The PDK used here is ASAP7 with modified .lib files: the timing, capacitance and power values were changed, while the .lef, .gds and wire RC files are unchanged. All results below are for the modified .lib, and differ from what the original PDK gives.

==> src/rtl/cpu_types_pkg.sv <==
// Shared types for the CPU pipeline stage registers.
// Holds the stage occupancy enum, the default payload width and the
// default bubble (NOP) payload used on reset and flush.
package cpu_types_pkg;

  // Widest stage bundle; individual stages override DATA_W downward.
  localparam int STAGE_DATA_W = 128;

  // Bubble payload: all-zero decodes as a NOP in every stage bundle.
  localparam logic [STAGE_DATA_W-1:0] NOP_DEFAULT = '0;

  // Encoded so the state value is the entry count directly.
  typedef enum logic [1:0] {
    EMPTY = 2'd0,
    ONE   = 2'd1,
    TWO   = 2'd2
  } stage_state_t;

  // Entries held for a given state.
  function automatic logic [1:0] state_occ(input stage_state_t s);
    return 2'(s);
  endfunction

endpackage

==> src/rtl/pipe_stage_reg.sv <==
// Pipeline stage register with valid/ready handshake, freeze and flush.
// Build option: define PIPE_SKID_EN for a two-entry skid buffer whose
// in_ready depends only on registered state; without it the stage holds a
// single entry and in_ready passes out_ready straight through.
module pipe_stage_reg
  import cpu_types_pkg::*;
#(
  parameter int                DATA_W  = STAGE_DATA_W,
  parameter logic [DATA_W-1:0] NOP_VAL = DATA_W'(NOP_DEFAULT)
) (
  input  logic              CLK,
  input  logic              nRST,
  input  logic              en,
  input  logic              flush,
  input  logic              in_valid,
  output logic              in_ready,
  input  logic [DATA_W-1:0] in_data,
  output logic              out_valid,
  input  logic              out_ready,
  output logic [DATA_W-1:0] out_data,
  output logic [1:0]        occ
);

  stage_state_t      state;
  logic [DATA_W-1:0] head;
`ifdef PIPE_SKID_EN
  logic [DATA_W-1:0] skid;
`endif

  logic accept;
  logic retire;

  // Outputs come straight from registered state: no X after reset, and
  // out_data shows the bubble whenever nothing is held.
  assign out_valid = (state != EMPTY);
  assign out_data  = head;
  assign occ       = state_occ(state);

`ifdef PIPE_SKID_EN
  // Room exists unless both slots are full; out_ready never reaches here.
  assign in_ready = en && (state != TWO);
`else
  // Single slot: only free if empty or the head leaves this same cycle.
  assign in_ready = en && (!out_valid || out_ready);
`endif

  // Handshakes both qualified by en, so a frozen stage neither takes nor gives.
  assign accept = en && in_valid && in_ready;
  assign retire = en && out_valid && out_ready;

  // Occupancy FSM and payload slots; flush wins over any handshake and
  // ignores en so a redirect always clears the stage.
  always_ff @(posedge CLK or negedge nRST) begin
    if (!nRST) begin
      state <= EMPTY;
      head  <= NOP_VAL;
`ifdef PIPE_SKID_EN
      skid  <= NOP_VAL;
`endif
    end else if (flush) begin
      state <= EMPTY;
      head  <= NOP_VAL;
`ifdef PIPE_SKID_EN
      skid  <= NOP_VAL;
`endif
    end else begin
      case (state)
        EMPTY: begin
          if (accept) begin
            head  <= in_data;
            state <= ONE;
          end
        end
        ONE: begin
          if (accept && retire) begin
            head <= in_data;
          end else if (retire) begin
            head  <= NOP_VAL;
            state <= EMPTY;
          end
`ifdef PIPE_SKID_EN
          else if (accept) begin
            // Head is stalled downstream: park the new entry behind it.
            skid  <= in_data;
            state <= TWO;
          end
`endif
        end
`ifdef PIPE_SKID_EN
        TWO: begin
          // in_ready is low here, so only a retire can move things.
          if (retire) begin
            head  <= skid;
            skid  <= NOP_VAL;
            state <= ONE;
          end
        end
`endif
        default: begin
          // Unreachable encoding for this build: fall back to a bubble.
          state <= EMPTY;
          head  <= NOP_VAL;
        end
      endcase
    end
  end

endmodule

==> config.mk <==
export PLATFORM = asap7
export DESIGN_NAME = pipe_stage_reg
export DESIGN_NICKNAME = d
export VERILOG_FILES = /design/src/rtl/cpu_types_pkg.sv /design/src/rtl/pipe_stage_reg.sv
export SDC_FILE = /design/constraint.sdc
export NUM_CORES = 1
export LEC_CHECK = 0
export BUFFER_PORTS_ARGS = -buffer_cell BUFx2_ASAP7_75t_R
export CAP_MARGIN = 20
export CELL_PAD_IN_SITES_DETAIL_PLACEMENT = 0
export CELL_PAD_IN_SITES_GLOBAL_PLACEMENT = 2
export CORE_ASPECT_RATIO = 2
export CORE_MARGIN = 1.5
export CORE_UTILIZATION = 32
export CORNER = TC
export DETAILED_ROUTE_END_ITERATION = 10
export GPL_ROUTABILITY_DRIVEN = 0
export MAX_ROUTING_LAYER = M5
export PLACE_DENSITY_LB_ADDON = 0.1
export SLEW_MARGIN = 30
export SYNTH_ARGS = -nofsm -noshare
export SYNTH_HDL_FRONTEND = slang
export SYNTH_SLANG_ARGS = --single-unit
export TC_NLDM_LIB_FILES = /design/modified/asap7sc7p5t_AO_RVT_TT_nldm_211120.lib /design/modified/asap7sc7p5t_INVBUF_RVT_TT_nldm_220122.lib /design/modified/asap7sc7p5t_OA_RVT_TT_nldm_211120.lib /design/modified/asap7sc7p5t_SIMPLE_RVT_TT_nldm_211120.lib /design/modified/asap7sc7p5t_SEQ_RVT_TT_nldm_220123.lib
export TNS_END_PERCENT = 50
==> constraint.sdc <==
# times in ps, capacitances in fF
create_clock -name CLK -period 240 [get_ports CLK]
set_input_delay 12 -clock CLK [delete_from_list [all_inputs] [get_ports CLK]]
set_output_delay 12 -clock CLK [all_outputs]
set_load 3 [all_outputs]
==> asap7_excerpts/config.mk <==
# Excerpt of asap7/config.mk
# A value set with ?= is a default, which the design's own settings replace.
export DONT_USE_CELLS          = *x1p*_ASAP7* *xp*_ASAP7*
export DONT_USE_CELLS          += SDF* ICG*
export IO_PLACER_H             ?= M4
export IO_PLACER_V             ?= M5
export PLACE_DENSITY ?= 0.60
export MIN_ROUTING_LAYER       ?= M2
export MIN_CLK_ROUTING_LAYER   ?= M4
export MAX_ROUTING_LAYER       ?= M7
==> asap7_excerpts/tech.lef <==
# Excerpt of asap7/lef/asap7_tech_1x_201209.lef
LAYER M1
  TYPE ROUTING ;
  DIRECTION VERTICAL ;
  PITCH 0.036 ;
  WIDTH 0.018 ;
END M1
LAYER M2
  TYPE ROUTING ;
  DIRECTION HORIZONTAL ;
  WIDTH 0.018 ;
  PITCH 0.045 0.036 ;
END M2
LAYER M3
  TYPE ROUTING ;
  DIRECTION VERTICAL ;
  PITCH 0.036 ;
  WIDTH 0.018 ;
END M3
LAYER M4
  TYPE ROUTING ;
  DIRECTION HORIZONTAL ;
  PITCH 0.048 ;
  WIDTH 0.024 ;
END M4
LAYER M5
  TYPE ROUTING ;
  DIRECTION VERTICAL ;
  PITCH 0.048 ;
  WIDTH 0.024 ;
END M5
LAYER M6
  TYPE ROUTING ;
  DIRECTION HORIZONTAL ;
  PITCH 0.064 ;
  WIDTH 0.032 ;
END M6
LAYER M7
  TYPE ROUTING ;
  DIRECTION VERTICAL ;
  PITCH 0.064 ;
  WIDTH 0.032 ;
  TYPE ROUTING ;
  DIRECTION VERTICAL ;
END M7
# Excerpt of asap7/lef/asap7sc7p5t_28_R_1x_220121a.lef
SITE asap7sc7p5t
  CLASS CORE ;
  SIZE 0.054 BY 0.270 ;
END asap7sc7p5t
==> asap7_excerpts/setRC.tcl <==
# Excerpt of asap7/setRC.tcl
# kohm/um and fF/um, for estimates until the routed wires are extracted.
set_layer_rc -layer M2 -resistance 4.62311E-02 -capacitance 1.84542E-01
set_layer_rc -layer M3 -resistance 3.63251E-02 -capacitance 1.53955E-01
set_layer_rc -layer M4 -resistance 2.03083E-02 -capacitance 1.89434E-01
set_layer_rc -layer M5 -resistance 1.93005E-02 -capacitance 1.71593E-01
set_layer_rc -layer M6 -resistance 1.18619E-02 -capacitance 1.76146E-01
set_layer_rc -layer M7 -resistance 1.25311E-02 -capacitance 1.47030E-01
set_wire_rc -signal -resistance 3.23151E-02 -capacitance 1.73323E-01
set_wire_rc -clock -resistance 5.13971E-02 -capacitance 1.44549E-01
==> asap7_excerpts/modified/cells.lib <==
/* modified .lib: these are not the original PDK's values */
/* Excerpt of the modified library that the flow read. Cells: for some kinds of gate, the type with
   the most instances after synthesis of run 1. Some cells of the worst setup path after layout of
   run 1 are included. Delay tables are given for some arcs of that path, cut to the rows and
   columns near its slews and loads. Of an arc's conditions, only those that set its delay on the
   path are kept. The other tables are samples, cut to their first index points. Units and nominal
   conditions, the same in each file, are given once. Other cells, attributes and tables are
   omitted. */
/* /design/modified/asap7sc7p5t_AO_RVT_TT_nldm_211120.lib (modified) */
library (asap7sc7p5t_AO_RVT_TT_nldm_211120) {
  delay_model : table_lookup;
  capacitive_load_unit (1,ff);
  leakage_power_unit : "1pW";
  time_unit : "1ps";
  voltage_unit : "1V";
  input_threshold_pct_fall : 50;
  input_threshold_pct_rise : 50;
  nom_voltage : 0.7;
  output_threshold_pct_fall : 50;
  output_threshold_pct_rise : 50;
  slew_lower_threshold_pct_fall : 10;
  slew_lower_threshold_pct_rise : 10;
  slew_upper_threshold_pct_fall : 90;
  slew_upper_threshold_pct_rise : 90;
  lu_table_template (delay_template_7x7_x1) {
    variable_1 : input_net_transition;
    variable_2 : total_output_net_capacitance;
  }
  power_lut_template (power_template_7x7_x1) {
    variable_1 : input_transition_time;
    variable_2 : total_output_net_capacitance;
  }
  cell (AO21x1_ASAP7_75t_R) {
    area : 0.08748;
    pin (Y) {
      direction : output;
      function : "(A1 * A2) + (B)";
      timing () {
        related_pin : "B";
        timing_sense : positive_unate;
        timing_type : combinational;
        when : "(!A1 * A2)";
        cell_fall (delay_template_7x7_x1) {
          index_1 ("5, 10");
          index_2 ("0.72, 1.44");
          values ( \
            "20.1857, 23.1454", \
            "21.3966, 24.3566" \
          );
        }
      }
    }
    pin (A1) {
      direction : input;
      capacitance : 0.4337;
    }
    pin (A2) {
      direction : input;
      capacitance : 0.444616;
    }
    pin (B) {
      direction : input;
      capacitance : 0.445175;
    }
  }
  cell (AO22x1_ASAP7_75t_R) {
    area : 0.13122;
    leakage_power () {
      value : 46.0635;
    }
    pin (Y) {
      direction : output;
      function : "(A1 * A2) + (B1 * B2)";
      timing () {
        related_pin : "A2";
        timing_sense : positive_unate;
        timing_type : combinational;
        when : "(A1 * !B1 * B2)";
        cell_rise (delay_template_7x7_x1) {
          index_1 ("10, 20, 40, 80");
          index_2 ("0.72, 1.44");
          values ( \
            "22.2582, 25.7768", \
            "25.4545, 28.9638", \
            "30.8477, 34.4071", \
            "38.2627, 41.9141" \
          );
        }
      }
      internal_power () {
        related_pin : "B2";
        when : "(!A1 * !A2 * B1)";
        rise_power (power_template_7x7_x1) {
          index_1 ("5, 10, 20");
          index_2 ("0.72, 1.44, 2.88");
          values ( \
            "0.0923366, 0.0961209, 0.0997023", \
            "0.0898188, 0.0932168, 0.0968783", \
            "0.0855634, 0.0878001, 0.091201" \
          );
        }
      }
    }
    pin (A1) {
      direction : input;
      capacitance : 0.291163;
    }
    pin (A2) {
      direction : input;
      capacitance : 0.318689;
    }
    pin (B1) {
      direction : input;
      capacitance : 0.309607;
    }
    pin (B2) {
      direction : input;
      capacitance : 0.330285;
    }
  }
}
/* /design/modified/asap7sc7p5t_INVBUF_RVT_TT_nldm_220122.lib (modified) */
library (asap7sc7p5t_INVBUF_RVT_TT_nldm_211120) {
  lu_table_template (delay_template_7x7_x1) {
    variable_1 : input_net_transition;
    variable_2 : total_output_net_capacitance;
  }
  power_lut_template (power_template_7x7_x1) {
    variable_1 : input_transition_time;
    variable_2 : total_output_net_capacitance;
  }
  cell (BUFx3_ASAP7_75t_R) {
    area : 0.08748;
    leakage_power () {
      value : 122.782;
    }
    pin (Y) {
      direction : output;
      function : "A";
      timing () {
        related_pin : "A";
        timing_sense : positive_unate;
        timing_type : combinational;
        cell_rise (delay_template_7x7_x1) {
          index_1 ("10, 20, 40");
          index_2 ("2.88, 5.76, 11.52");
          values ( \
            "22.8186, 27.7545, 36.9797", \
            "26.6416, 31.5444, 40.6706", \
            "32.8407, 37.8255, 47.0668" \
          );
        }
      }
      internal_power () {
        related_pin : "A";
        rise_power (power_template_7x7_x1) {
          index_1 ("5, 10");
          index_2 ("1.44, 2.88, 5.76");
          values ( \
            "0.144936, 0.151, 0.157525", \
            "0.142537, 0.148045, 0.154515" \
          );
        }
      }
    }
    pin (A) {
      direction : input;
      capacitance : 0.667365;
    }
  }
  cell (INVx1_ASAP7_75t_R) {
    area : 0.04374;
    leakage_power () {
      value : 43.485;
    }
    pin (Y) {
      direction : output;
      function : "!A";
      timing () {
        related_pin : "A";
        timing_sense : negative_unate;
        timing_type : combinational;
        cell_rise (delay_template_7x7_x1) {
          index_1 ("5, 10");
          index_2 ("0.72, 1.44, 2.88");
          values ( \
            "4.76593, 6.79046, 10.7471", \
            "6.00256, 8.01497, 11.9459" \
          );
        }
      }
    }
    pin (A) {
      direction : input;
      capacitance : 0.570334;
    }
  }
}
/* /design/modified/asap7sc7p5t_OA_RVT_TT_nldm_211120.lib (modified) */
library (asap7sc7p5t_OA_RVT_TT_nldm_211120) {
  lu_table_template (delay_template_7x7_x1) {
    variable_1 : input_net_transition;
    variable_2 : total_output_net_capacitance;
  }
  cell (OA21x2_ASAP7_75t_R) {
    area : 0.10206;
    leakage_power () {
      value : 80.0199;
    }
    pin (Y) {
      direction : output;
      function : "(A1 * B) + (A2 * B)";
      timing () {
        related_pin : "A1";
        timing_sense : positive_unate;
        timing_type : combinational;
        cell_rise (delay_template_7x7_x1) {
          index_1 ("5, 10, 20");
          index_2 ("1.44, 2.88, 5.76");
          values ( \
            "14.0934, 16.5575, 20.8344", \
            "15.1096, 17.572, 21.8436", \
            "17.3214, 19.7464, 24.0255" \
          );
        }
      }
    }
    pin (A1) {
      direction : input;
      capacitance : 0.465935;
    }
    pin (A2) {
      direction : input;
      capacitance : 0.491308;
    }
    pin (B) {
      direction : input;
      capacitance : 0.481029;
    }
  }
}
/* /design/modified/asap7sc7p5t_SIMPLE_RVT_TT_nldm_211120.lib (modified) */
library (asap7sc7p5t_SIMPLE_RVT_TT_nldm_211120) {
  lu_table_template (delay_template_7x7_x1) {
    variable_1 : input_net_transition;
    variable_2 : total_output_net_capacitance;
  }
  cell (AND2x2_ASAP7_75t_R) {
    area : 0.08748;
    leakage_power () {
      value : 76.3909;
    }
    pin (Y) {
      direction : output;
      function : "(A * B)";
      timing () {
        related_pin : "B";
        timing_sense : positive_unate;
        timing_type : combinational;
        cell_fall (delay_template_7x7_x1) {
          index_1 ("20, 40");
          index_2 ("1.44, 2.88, 5.76");
          values ( \
            "26.8098, 30.2103, 36.0509", \
            "33.9159, 37.4344, 43.257" \
          );
        }
      }
    }
    pin (A) {
      direction : input;
      capacitance : 0.343161;
    }
    pin (B) {
      direction : input;
      capacitance : 0.373689;
    }
  }
  cell (NAND2x1_ASAP7_75t_R) {
    area : 0.08748;
    leakage_power () {
      value : 39.2313;
    }
    pin (Y) {
      direction : output;
      function : "(!A) + (!B)";
      timing () {
        related_pin : "A";
        timing_sense : negative_unate;
        timing_type : combinational;
        cell_rise (delay_template_7x7_x1) {
          index_1 ("5, 10");
          index_2 ("0.72, 1.44, 2.88");
          values ( \
            "8.92431, 11.4735, 16.4456", \
            "10.3995, 13.0324, 17.9879" \
          );
        }
      }
    }
    pin (A) {
      direction : input;
      capacitance : 0.782245;
    }
    pin (B) {
      direction : input;
      capacitance : 0.782361;
    }
  }
  cell (TIEHIx1_ASAP7_75t_R) {
    area : 0.04374;
    leakage_power () {
      value : 0.675161;
    }
    pin (H) {
      direction : output;
      function : "1";
    }
  }
}
/* /design/modified/asap7sc7p5t_SEQ_RVT_TT_nldm_220123.lib (modified) */
library (asap7sc7p5t_SEQ_RVT_TT_nldm_220123) {
  lu_table_template (delay_template_7x7) {
    variable_1 : input_net_transition;
    variable_2 : total_output_net_capacitance;
  }
  power_lut_template (passive_power_template_7x1) {
    variable_1 : input_transition_time;
  }
  cell (DFFASRHQNx1_ASAP7_75t_R) {
    area : 0.37908;
    leakage_power () {
      value : 233.73;
    }
    pin (QN) {
      direction : output;
      function : "IQN";
      timing () {
        related_pin : "CLK";
        timing_sense : non_unate;
        timing_type : rising_edge;
        cell_fall (delay_template_7x7) {
          index_1 ("10, 20, 40");
          index_2 ("1.44, 2.88");
          values ( \
            "43.0977, 49.6407", \
            "45.5162, 52.0605", \
            "49.595, 56.1412" \
          );
        }
      }
    }
    pin (CLK) {
      direction : input;
      capacitance : 0.388835;
      internal_power () {
        when : "(!D * !RESETN * !SETN * !QN)";
        rise_power (passive_power_template_7x1) {
          index_1 ("5, 10");
          values ( \
            "0.18691, 0.184876" \
          );
        }
      }
    }
    pin (D) {
      direction : input;
      capacitance : 0.47181;
    }
    pin (RESETN) {
      direction : input;
      capacitance : 0.621424;
    }
    pin (SETN) {
      direction : input;
      capacitance : 0.906738;
    }
    ff (IQN,IQNN) {
      clear : "!SETN";
      clocked_on : "CLK";
      next_state : "!D";
      preset : "!RESETN";
    }
  }
}
The following results are with the modified .lib, not the original.
# [Word level (Yosys, flattened, before mapping)]
# Cells that the tools add are included.
[op_classes] n_eq_ne=5 n_mux=10 reduce_logical=12
[op_table] cell="two-way mux 128 bit" n=4
[op_table] cell="one-hot mux 128 bit (2 select lines)" n=1
[op_table] cell="inequality test 3 bit (second input constant)" n=3
[op_table] cell="two-way mux 2 bit" n=4
[op_table] cell="logical AND 1 bit" n=6
[op_table] cell="inequality test 4 bit (second input constant)" n=1
[op_table] cell="one-hot mux 2 bit (2 select lines)" n=1
[op_table] cell="AND reduction 3 bit" n=1
[op_table] cell="equality test 2 x 1 -> 1 bit (second input constant)" n=1
[op_table] cell="logical NOT 2 bit" n=1
[op_table] cell="AND reduction 2 bit" n=1
[op_table] cell="nonzero test 2 bit" n=1
[op_table] cell="logical NOT 1 bit" n=1
[op_table] cell="logical OR 1 bit" n=1
[word_totals] register_bits=130 in_bits=134 out_inout_bits=132 elab_cells=29

# [Logic depth before layout (Yosys ltp)]
# Gate-level depths: netlist of run 1.
[depth] depth_word=9 mapped_depth=7 ltp_nobuf=4

# [Worst setup path after synthesis of run 1]
# No wires, ideal clock.
[synth_timing] kind="register -> register" startpoint="register state[0], in the netlist occ[0]" endpoint="register head[107], in the netlist out_data[107]" setup_ps=13.4 t_arrival_ps=209.8 required_time_ps=226.6 slack_ps=16.8 path_stages_with_launch=8 n_path_buf=3 synth_period_minus_slack_ps=223.2 cell_sequence="DFFASRHQNx1 -> AND2x2 -> AO21x1 -> AOI21x1 -> BUFx12f -> BUFx6f -> AO22x1 -> BUFx3"
[synth_via] elab_chain_len=9 elab_cells_between_ends=16 cone_classes="3 x eq/ne; 3 x mux; 10 x reduce/logical"
[synth_lines] item="start: declaration" line_no="pipe_stage_reg.sv:24" source="stage_state_t state;"
[synth_lines] item="start signal: assignment" line_no="pipe_stage_reg.sv:55" source="state <= EMPTY;"
[synth_lines] item="start signal: assignment" line_no="pipe_stage_reg.sv:61" source="state <= EMPTY;"
[synth_lines] item="start signal: assignment" line_no="pipe_stage_reg.sv:71" source="state <= ONE;"
[synth_lines] item="nonzero test 2 bit" line_no="pipe_stage_reg.sv:35" source="assign out_valid = (state != EMPTY);"
[synth_lines] item="logical NOT 1 bit" line_no="pipe_stage_reg.sv:44" source="assign in_ready = en && (!out_valid || out_ready);"
[synth_lines] item="logical OR 1 bit" line_no="pipe_stage_reg.sv:44"
[synth_lines] item="logical AND 1 bit" line_no="pipe_stage_reg.sv:44"
[synth_lines] item="logical AND 1 bit" line_no="pipe_stage_reg.sv:48" source="assign accept = en && in_valid && in_ready;"
[synth_lines] item="logical AND 1 bit" line_no="pipe_stage_reg.sv:75" source="if (accept && retire) begin"
[synth_lines] item="two-way mux 128 bit" line_no="pipe_stage_reg.sv:75"
[synth_lines] item="one-hot mux 128 bit (2 select lines)" line_no="pipe_stage_reg.sv:67" source="case (state)"
[synth_lines] item="two-way mux 128 bit" line_no="pipe_stage_reg.sv:60" source="end else if (flush) begin"
[synth_lines] item="end signal: assignment" line_no="pipe_stage_reg.sv:70" source="head <= in_data;"
[synth_lines] item="end signal: assignment" line_no="pipe_stage_reg.sv:76" source="head <= in_data;"
[synth_lines] item="end: declaration" line_no="pipe_stage_reg.sv:25" source="logic [DATA_W-1:0] head;"
# Parallel ways exist; a longest one is shown, timed or not.
# A chain may end at the register's enable or synchronous reset.

# [Final worst setup path of run 1]
[layout_timing] startpoint="register state[0], in the netlist occ[0]" endpoint="register head[23], in the netlist out_data[23]"
# Same word-level chain as after synthesis.

# [The excerpt's cells in the synthesized netlist of run 1]
[synth_cell_usage] lib_cell="INVx1" n=130 area_um2=5.686
[synth_cell_usage] lib_cell="DFFASRHQNx1" n=129 area_um2=48.901
[synth_cell_usage] lib_cell="BUFx3" n=117 area_um2=10.235
[synth_cell_usage] lib_cell="AO22x1" n=111 area_um2=14.565
[synth_cell_usage] lib_cell="AO21x1" n=2 area_um2=0.175
[synth_cell_usage] lib_cell="OA21x2" n=1 area_um2=0.102
[synth_cell_usage] lib_cell="AND2x2" n=1 area_um2=0.087
[synth_cell_usage] lib_cell="NAND2x1" n=1 area_um2=0.087
[synth_cell_usage] lib_cell="TIEHIx1" n=1 area_um2=0.044
[synth_cell_usage] lib_cell="other types (7)" n=62 area_um2=7.057
[synth_cell_usage] lib_cell="total" n=555 area_um2=86.941

# [Cell delays on the worst setup path of the routed design of run 1]
# With extracted wires. A load is pins plus wire; the timer also models wire resistance, so a delay can differ from the table's value at that load.
[layout_launch] kind="register -> register" launch_clock_arrival_ps=93.9
[layout_path_arcs] lib_cell="DFFASRHQNx1" pins="CLK -> QN" edge_in_out="rise -> fall" input_wire_delay_ps=0.0 input_slew_ps=13.3 fanout=4 load_fF=2.49 arc_delay_ps=48.4 out_arrival_ps=142.3
[layout_path_arcs] lib_cell="AND2x2" pins="B -> Y" edge_in_out="fall -> fall" input_wire_delay_ps=0.4 input_slew_ps=26.1 fanout=1 load_fF=0.49 arc_delay_ps=26.7 out_arrival_ps=169.4
[layout_path_arcs] lib_cell="AO21x1" pins="B -> Y" edge_in_out="fall -> fall" input_wire_delay_ps=0.0 input_slew_ps=7.8 fanout=1 load_fF=0.95 arc_delay_ps=21.8 out_arrival_ps=191.2
[layout_path_arcs] lib_cell="AOI21x1" pins="A1 -> Y" edge_in_out="fall -> rise" input_wire_delay_ps=0.1 input_slew_ps=11.1 fanout=2 load_fF=2.01 arc_delay_ps=16.0 out_arrival_ps=207.2
[layout_path_arcs] lib_cell="BUFx3" pins="A -> Y" edge_in_out="rise -> rise" input_wire_delay_ps=0.1 input_slew_ps=24.5 fanout=2 load_fF=3.55 arc_delay_ps=28.9 out_arrival_ps=236.2
[layout_path_arcs] lib_cell="BUFx6f" pins="A -> Y" edge_in_out="rise -> rise" input_wire_delay_ps=0.7 input_slew_ps=18.1 fanout=18 load_fF=10.03 arc_delay_ps=28.5 out_arrival_ps=265.4
[layout_path_arcs] lib_cell="AO22x1" pins="A2 -> Y" edge_in_out="rise -> rise" input_wire_delay_ps=0.5 input_slew_ps=23.3 fanout=1 load_fF=0.87 arc_delay_ps=27.1 out_arrival_ps=292.9
[layout_path_arcs] lib_cell="BUFx2" pins="A -> Y" edge_in_out="rise -> rise" input_wire_delay_ps=0.1 input_slew_ps=14.4 fanout=1 load_fF=0.58 arc_delay_ps=21.5 out_arrival_ps=314.5
[layout_path_end] t_arrival_ps=314.6 required_time_ps=318.2 slack_ps=3.6

The following results are with the modified .lib, not the original.
==> results of run 1 <==
-- layout make-up --
cell class                      count  area share [%]
Timing Repair Buffer              721            37.4
Sequential cell                   129            34.2
Multi-Input combinational cell    136            12.5
Clock buffer                       24            4.22
Inverter                          130            3.97
Tie cell                          130            3.97
Tap cell                          170            3.46
Clock inverter                      6           0.255
-- synthesized netlist by cell type, drive strengths merged --
cell	number	area share, %
TIEHI	1	0.050
AOI21	2	0.27
OA21	1	0.12
DFFASRHQN	129	56
AND2	1	0.10
NAND2	1	0.10
AOI211	1	0.20
INV	130	6.5
BUF	158	17
AO22	128	20
AO21	2	0.20
TIELO	1	0.050
-- final timing paths --
| kind | end | slack, ps | cells after the start |
|---|---|---|---|
| worst min register to register | out_data[42] | 53 | 2 |
| worst min-delay path | out_data[82] | -15 | 4 |
| min in group asynchronous | out_data[42] | 15 | 5 |
| worst max-delay path | out_data[23] | 4 | 7 |
| max in group asynchronous | out_data[31] | 157 | 5 |
| worst max register to register | out_data[23] | 4 | 7 |
-- routing by layer --
| metal | vias to the layer above | GRT usage [%] | share of wire [%] |
|---|---|---|---|
| M7 | - | - | 0 |
| M6 | 0 | - | 0 |
| M5 | 0 | 3.14 | 4.5 |
| M4 | 106 | 4.70 | 12 |
| M3 | 501 | 13.9 | 48 |
| M2 | 4215 | 15.6 | 35 |
| M1 | 2937 | - | - |
-- power breakdown --
group | leakage [nW] | switching (W) | internal (W) | total (W)
registers | 15.5 | 0.00000896 | 0.000302 | 0.000311
logic | 44.9 | 0.000153 | 0.000105 | 0.000257
clock network | 5.88 | 0.000263 | 0.000282 | 0.000544
-- critical path, stage by stage (launching register included) --
cell and delay (ps):
DFFASRHQNx1 48, AND2x2 27, AO21x1 22, AOI21x1 16, BUFx3 29, BUFx6f 28, AO22x1 27, BUFx2 22
-- state kept, by name, indices dropped and copies added (netlist names) --
name	flops
occ	1
out_data	128
-- what timing repair did --
action                     4_1_cts  5_1_grt
hold buffers                   201      242
setup buffers                    0        2
setup endpoints to repair        0       31
resized for setup                0        9
hold endpoints to repair       174      154
-- metrics by stage --
stage | instances | setup WS [ps] | power (W)
after global placement | 968 | 22.1 | 0.000486
after detailed placement | 968 | 19.0 | 0.000487
after floorplan | 683 | 16.8 | 0.000447
final | 1446 | 3.59 | 0.00111
after CTS | 1199 | 4.92 | 0.00108
after global routing | 1446 | -4.89 | 0.00117
-- kinds of logic after synthesis --
family / count (synthesis) / synth area share (%)
buffers and inverters: 288 / 23.1
AO/OA/AOI/OAI: 134 / 20.4
flip-flops: 129 / 56.2
AND/OR/NAND/NOR: 2 / 0.201
other: 2 / 0.101
==> impl_metrics.ini, run 1 <==
[setup_path]
worstPathRequired_ps = 318
cp.arrival_ps = 315
crit_path_end_kind = flip-flop
critPathLaunch = occ[0]
path_max_fanout = 18
startpoint_type = flip-flop
timing.rr.start = occ[0]
path_class = flip-flop to flip-flop

[routing]
wl_um = 2670
routed_via_density = 5.37
wl_m4_um = 328
drtAntennaViolNets = 0
drc = 0
wl_m3_um = 1290
wl_m2_um = 933
wl_per_cell_um = 1.85
first_pass_iters = 4
vias = 7759
drt_iter0_drc = 93

[min_path]
hp-start = in_data[82]
hp-class = input pin to flip-flop

[synthesis]
syn_inst = 555
avgSynthCellArea_um2 = 0.157
syn_area_um2 = 86.9
synth_seq_cells = 129
yosysSeqAreaShare_pct = 56.2
synth_warnings = 1
yosysUniqueCellTypes = 16

[timing]
hold_violations = 7
max_freq_mhz = 4230
finalCritPeriodShare_pct = 98.5
rsz0062_at_grt = true
period_needed_ps = 236
fin_tns_setup_ps = 0
holdWs_ps = -14.6
setup_viol = 0
drv_slew = 0
clock_skew_ps = 5.93
worst_slew_pin_slew_ps = 129
slew_headroom_pct = 59.6

[placed_design]
port-buffer-count = 264
place_area_um2 = 104
dp_hpwl_um = 1700

[final_layout]
multi_input_area_um2 = 17.9
fillers = 1316
final_common_cell = BUFx2
fin_nets = 1399
drive_above_1_share_pct = 60.3
syn2layout_area_growth_pct = 64.6
most-common-layout-cells = 708 x BUFx2, 130 x INVx1, 129 x DFFASRHQNx1, 129 x TIEHIx1, 111 x AO22x1
utilization_pct = 53.7
finalInstanceArea_um2 = 143
regArea_um2 = 48.9
n_antenna_cell = 0

[pwr]
leakage_nw = 66.3
power.density_nw_per_um2 = 7780
ir_worst_vdd_mv = 3.28

[die]
die_h_um = 26.3
die_area_um2 = 386
core_area_um2 = 266
die_x_um = 14.7
rows = 85
start_util_pct = 32.6
io_pins = 266

[global_routing]
grt_max_degree = 92
grt_usage_pct = 9.78
grt-ovfl-total = 0
grt_pass1_vias = 6558
grt_pass1_wl_um = 3590

[clock_network]
clock_path_buffers = 2
cts_tree = done
cts_sinks = 129
cts-root-buf = BUFx8
htreeDepth = 4
cts_buffers = 17
clock_latency_ps = 94
clk_pin_slew_ps = 13

[run_status]
run_status = finished with violations
violations = negative hold slack

[flow_run]
maxCapViolations = 0
No activity file was read; power rests on OpenSTA's default activity.
==> inputs of run 2 (changes only) <==
ABC_AREA = 1   (was unset)
CORE_UTILIZATION = 35   (was 32)
The following results are with the modified .lib, not the original.
==> impl_metrics.ini, run 2 <==
[die]
die_h_um = 28.6
rows = 94
die_area_um2 = 452
start_util_pct = 35.4
io_pins = 266
core_area_um2 = 323
die_x_um = 15.8

[min_path]
hold_path_depth = 7
hp-start = out_ready
hold_path_end = out_data[71]
hp-class = input pin to flip-flop

[pwr]
power.total_w = 0.00172
clock_power_share_pct = 33.0
power.density_nw_per_um2 = 9530
seqPwrFrac_pct = 24.2
leakage_nw = 83.3
p_switching_w = 0.000816
ir_worst_vdd_mv = 4.07
p_int_w = 0.000899
p_comb_share_pct = 42.9
switching_share_pct = 47.6

[synthesis]
yosysUniqueCellTypes = 17
synthTopCellsByCount = 261 x OAI21x1, 131 x INVx1, 129 x DFFASRHQNx1
syn_inst = 731
avgSynthCellArea_um2 = 0.157
synth_top_area_cell = DFFASRHQNx1
async_flop_share_pct = 100
synthFlopType = DFFASRHQNx1
yosys-top-cells-area = DFFASRHQNx1 43%, OAI21x1 27%, NAND3x1 18%
syn_area_um2 = 115
synth_warnings = 1
synth_top_area_share_pct = 42.7
yosysSeqAreaShare_pct = 42.7
synth_seq_cells = 129
synth_most_common_cell = OAI21x1

[clock_network]
clock_path_buffers = 2
cts_sinks = 129
clk_pin_slew_ps = 14
clock_latency_ps = 96
cts_tree = done
cts_buffers = 17
htreeDepth = 4
cts-root-buf = BUFx8

[setup_path]
timing.rr.start = occ[0]
r2r-end = out_data[96]
startpoint_type = flip-flop
cpPeakStageDelay_ps = 53
cp.arrival_ps = 313
crit_family = buffers and inverters
worstRegToRegCells = 7
path_cells = INVx4, OAI21x1, BUFx6f, NAND3x1, BUFx2, OAI21x1, BUFx2
path_class = flip-flop to flip-flop
crit_path_end_kind = flip-flop
cp_slowest_cell = BUFx6f
path_max_fanout = 39
cp_num_buf_inv = 4
rrSetupSlack_ps = 6
worstPathRequired_ps = 319

[timing]
hold_violations = 0
clock_skew_ps = 6.84
rsz0062_at_grt = true
drv_slew = 0
worst_slew_pin_slew_ps = 156
holdWs_ps = 0.132
finalCritPeriodShare_pct = 97.6
max_freq_mhz = 4270
period_needed_ps = 234
slew_headroom_pct = 51.4
setup_viol = 0

[global_routing]
grt_pass1_wl_um = 4990
grt-ovfl-total = 0
grt_pass1_vias = 8924
grt_max_degree = 40
grt_usage_pct = 11.6

[final_layout]
fin_nets = 1665
largest_reg_flops = 128
layout.cells.non_filler = 1731
finalInstanceArea_um2 = 180
final_common_cell = BUFx2
utilization_pct = 55.6
drive_above_1_share_pct = 49.4
syn2layout_area_growth_pct = 57.0
most-common-layout-cells = 688 x BUFx2, 261 x OAI21x1, 130 x INVx1
n_antenna_cell = 0

[routing]
drt_iter0_drc = 147
first_pass_iters = 4
vias = 9918
routed_via_density = 5.73
drtAntennaViolNets = 0
wl_um = 3360
drc = 0
wl_per_cell_um = 1.94

[placed_design]
dp_hpwl_um = 2290
place_area_um2 = 142
dp_cells = 1277
port-buffer-count = 264

[run_status]
run_status = completed

[flow_run]
maxCapViolations = 0
## run 2: logic make-up after synthesis
logic type	synth area share (%)
flip-flops	42.7
buffers and inverters	12.3
AND/OR/NAND/NOR	18.3
AO/OA/AOI/OAI	26.6
other	0.0763
## run 2: layout make-up
type	count	area [µm²]
clock buffer	27	6.30
sequential	129	48.9
timing repair buffer	725	55.8
multi-input combinational	394	51.5
inverter	134	6.01
clock inverter	4	0.277
fill	1864	143
tie	130	5.69
tap	188	5.48
## run 2: power by group through the flow
stage	Combinational, W	Sequential, W	Clock, W
6_report	0.000735	0.000414	0.000565
2_1_floorplan	0.000486	0.000420	0
5_1_grt	0.000783	0.000418	0.000603
3_5_place_dp	0.000642	0.000422	0
4_1_cts	0.000702	0.000415	0.000579
3_3_place_gp	0.000641	0.000422	0
## run 2: what timing repair did
action,in CTS,in global routing
hold endpoints to repair,161,82
hold buffers,264,158
gates resized for setup,0,16
setup buffers,0,1
endpoints found under the setup margin,0,12
## run 2: how the worst max path moves through the flow
stage	startpoint	to	cells after the start
global route	occ[0]	out_data[96]	7
floorplan	occ[0]	out_data[90]	8
CTS	occ[0]	out_data[64]	7
finish	occ[0]	out_data[96]	7
detailed placement	occ[0]	out_data[124]	5
global placement	occ[0]	out_data[18]	5
## run 2: layer usage
| metal | vias to the layer above | global-route usage (%) | routed length (µm) |
|---|---|---|---|
| M7 | - | - | 0 |
| M5 | 0 | 2.90 | 116 |
| M4 | 104 | 4.54 | 341 |
| M2 | 5426 | 18.9 | 1260 |
| M3 | 533 | 17.4 | 1640 |
| M1 | 3855 | - | - |
| M6 | 0 | - | 0 |
## run 2: worst reg2reg max path: stages, from the launching register on
cell and delay [ps]:
DFFASRHQNx1 51, INVx4 10, OAI21x1 13, BUFx6f 54
NAND3x1 31, BUFx2 28, OAI21x1 8, BUFx2 22
## run 2: metrics by stage
step | setup TNS, ps | setup slack (ps)
floorplan | 0 | 56.7
global placement | 0 | 35.6
detailed placement | 0 | 33.6
CTS | 0 | 3.71
global route | -2.54 | -1.64
finish | 0 | 5.68
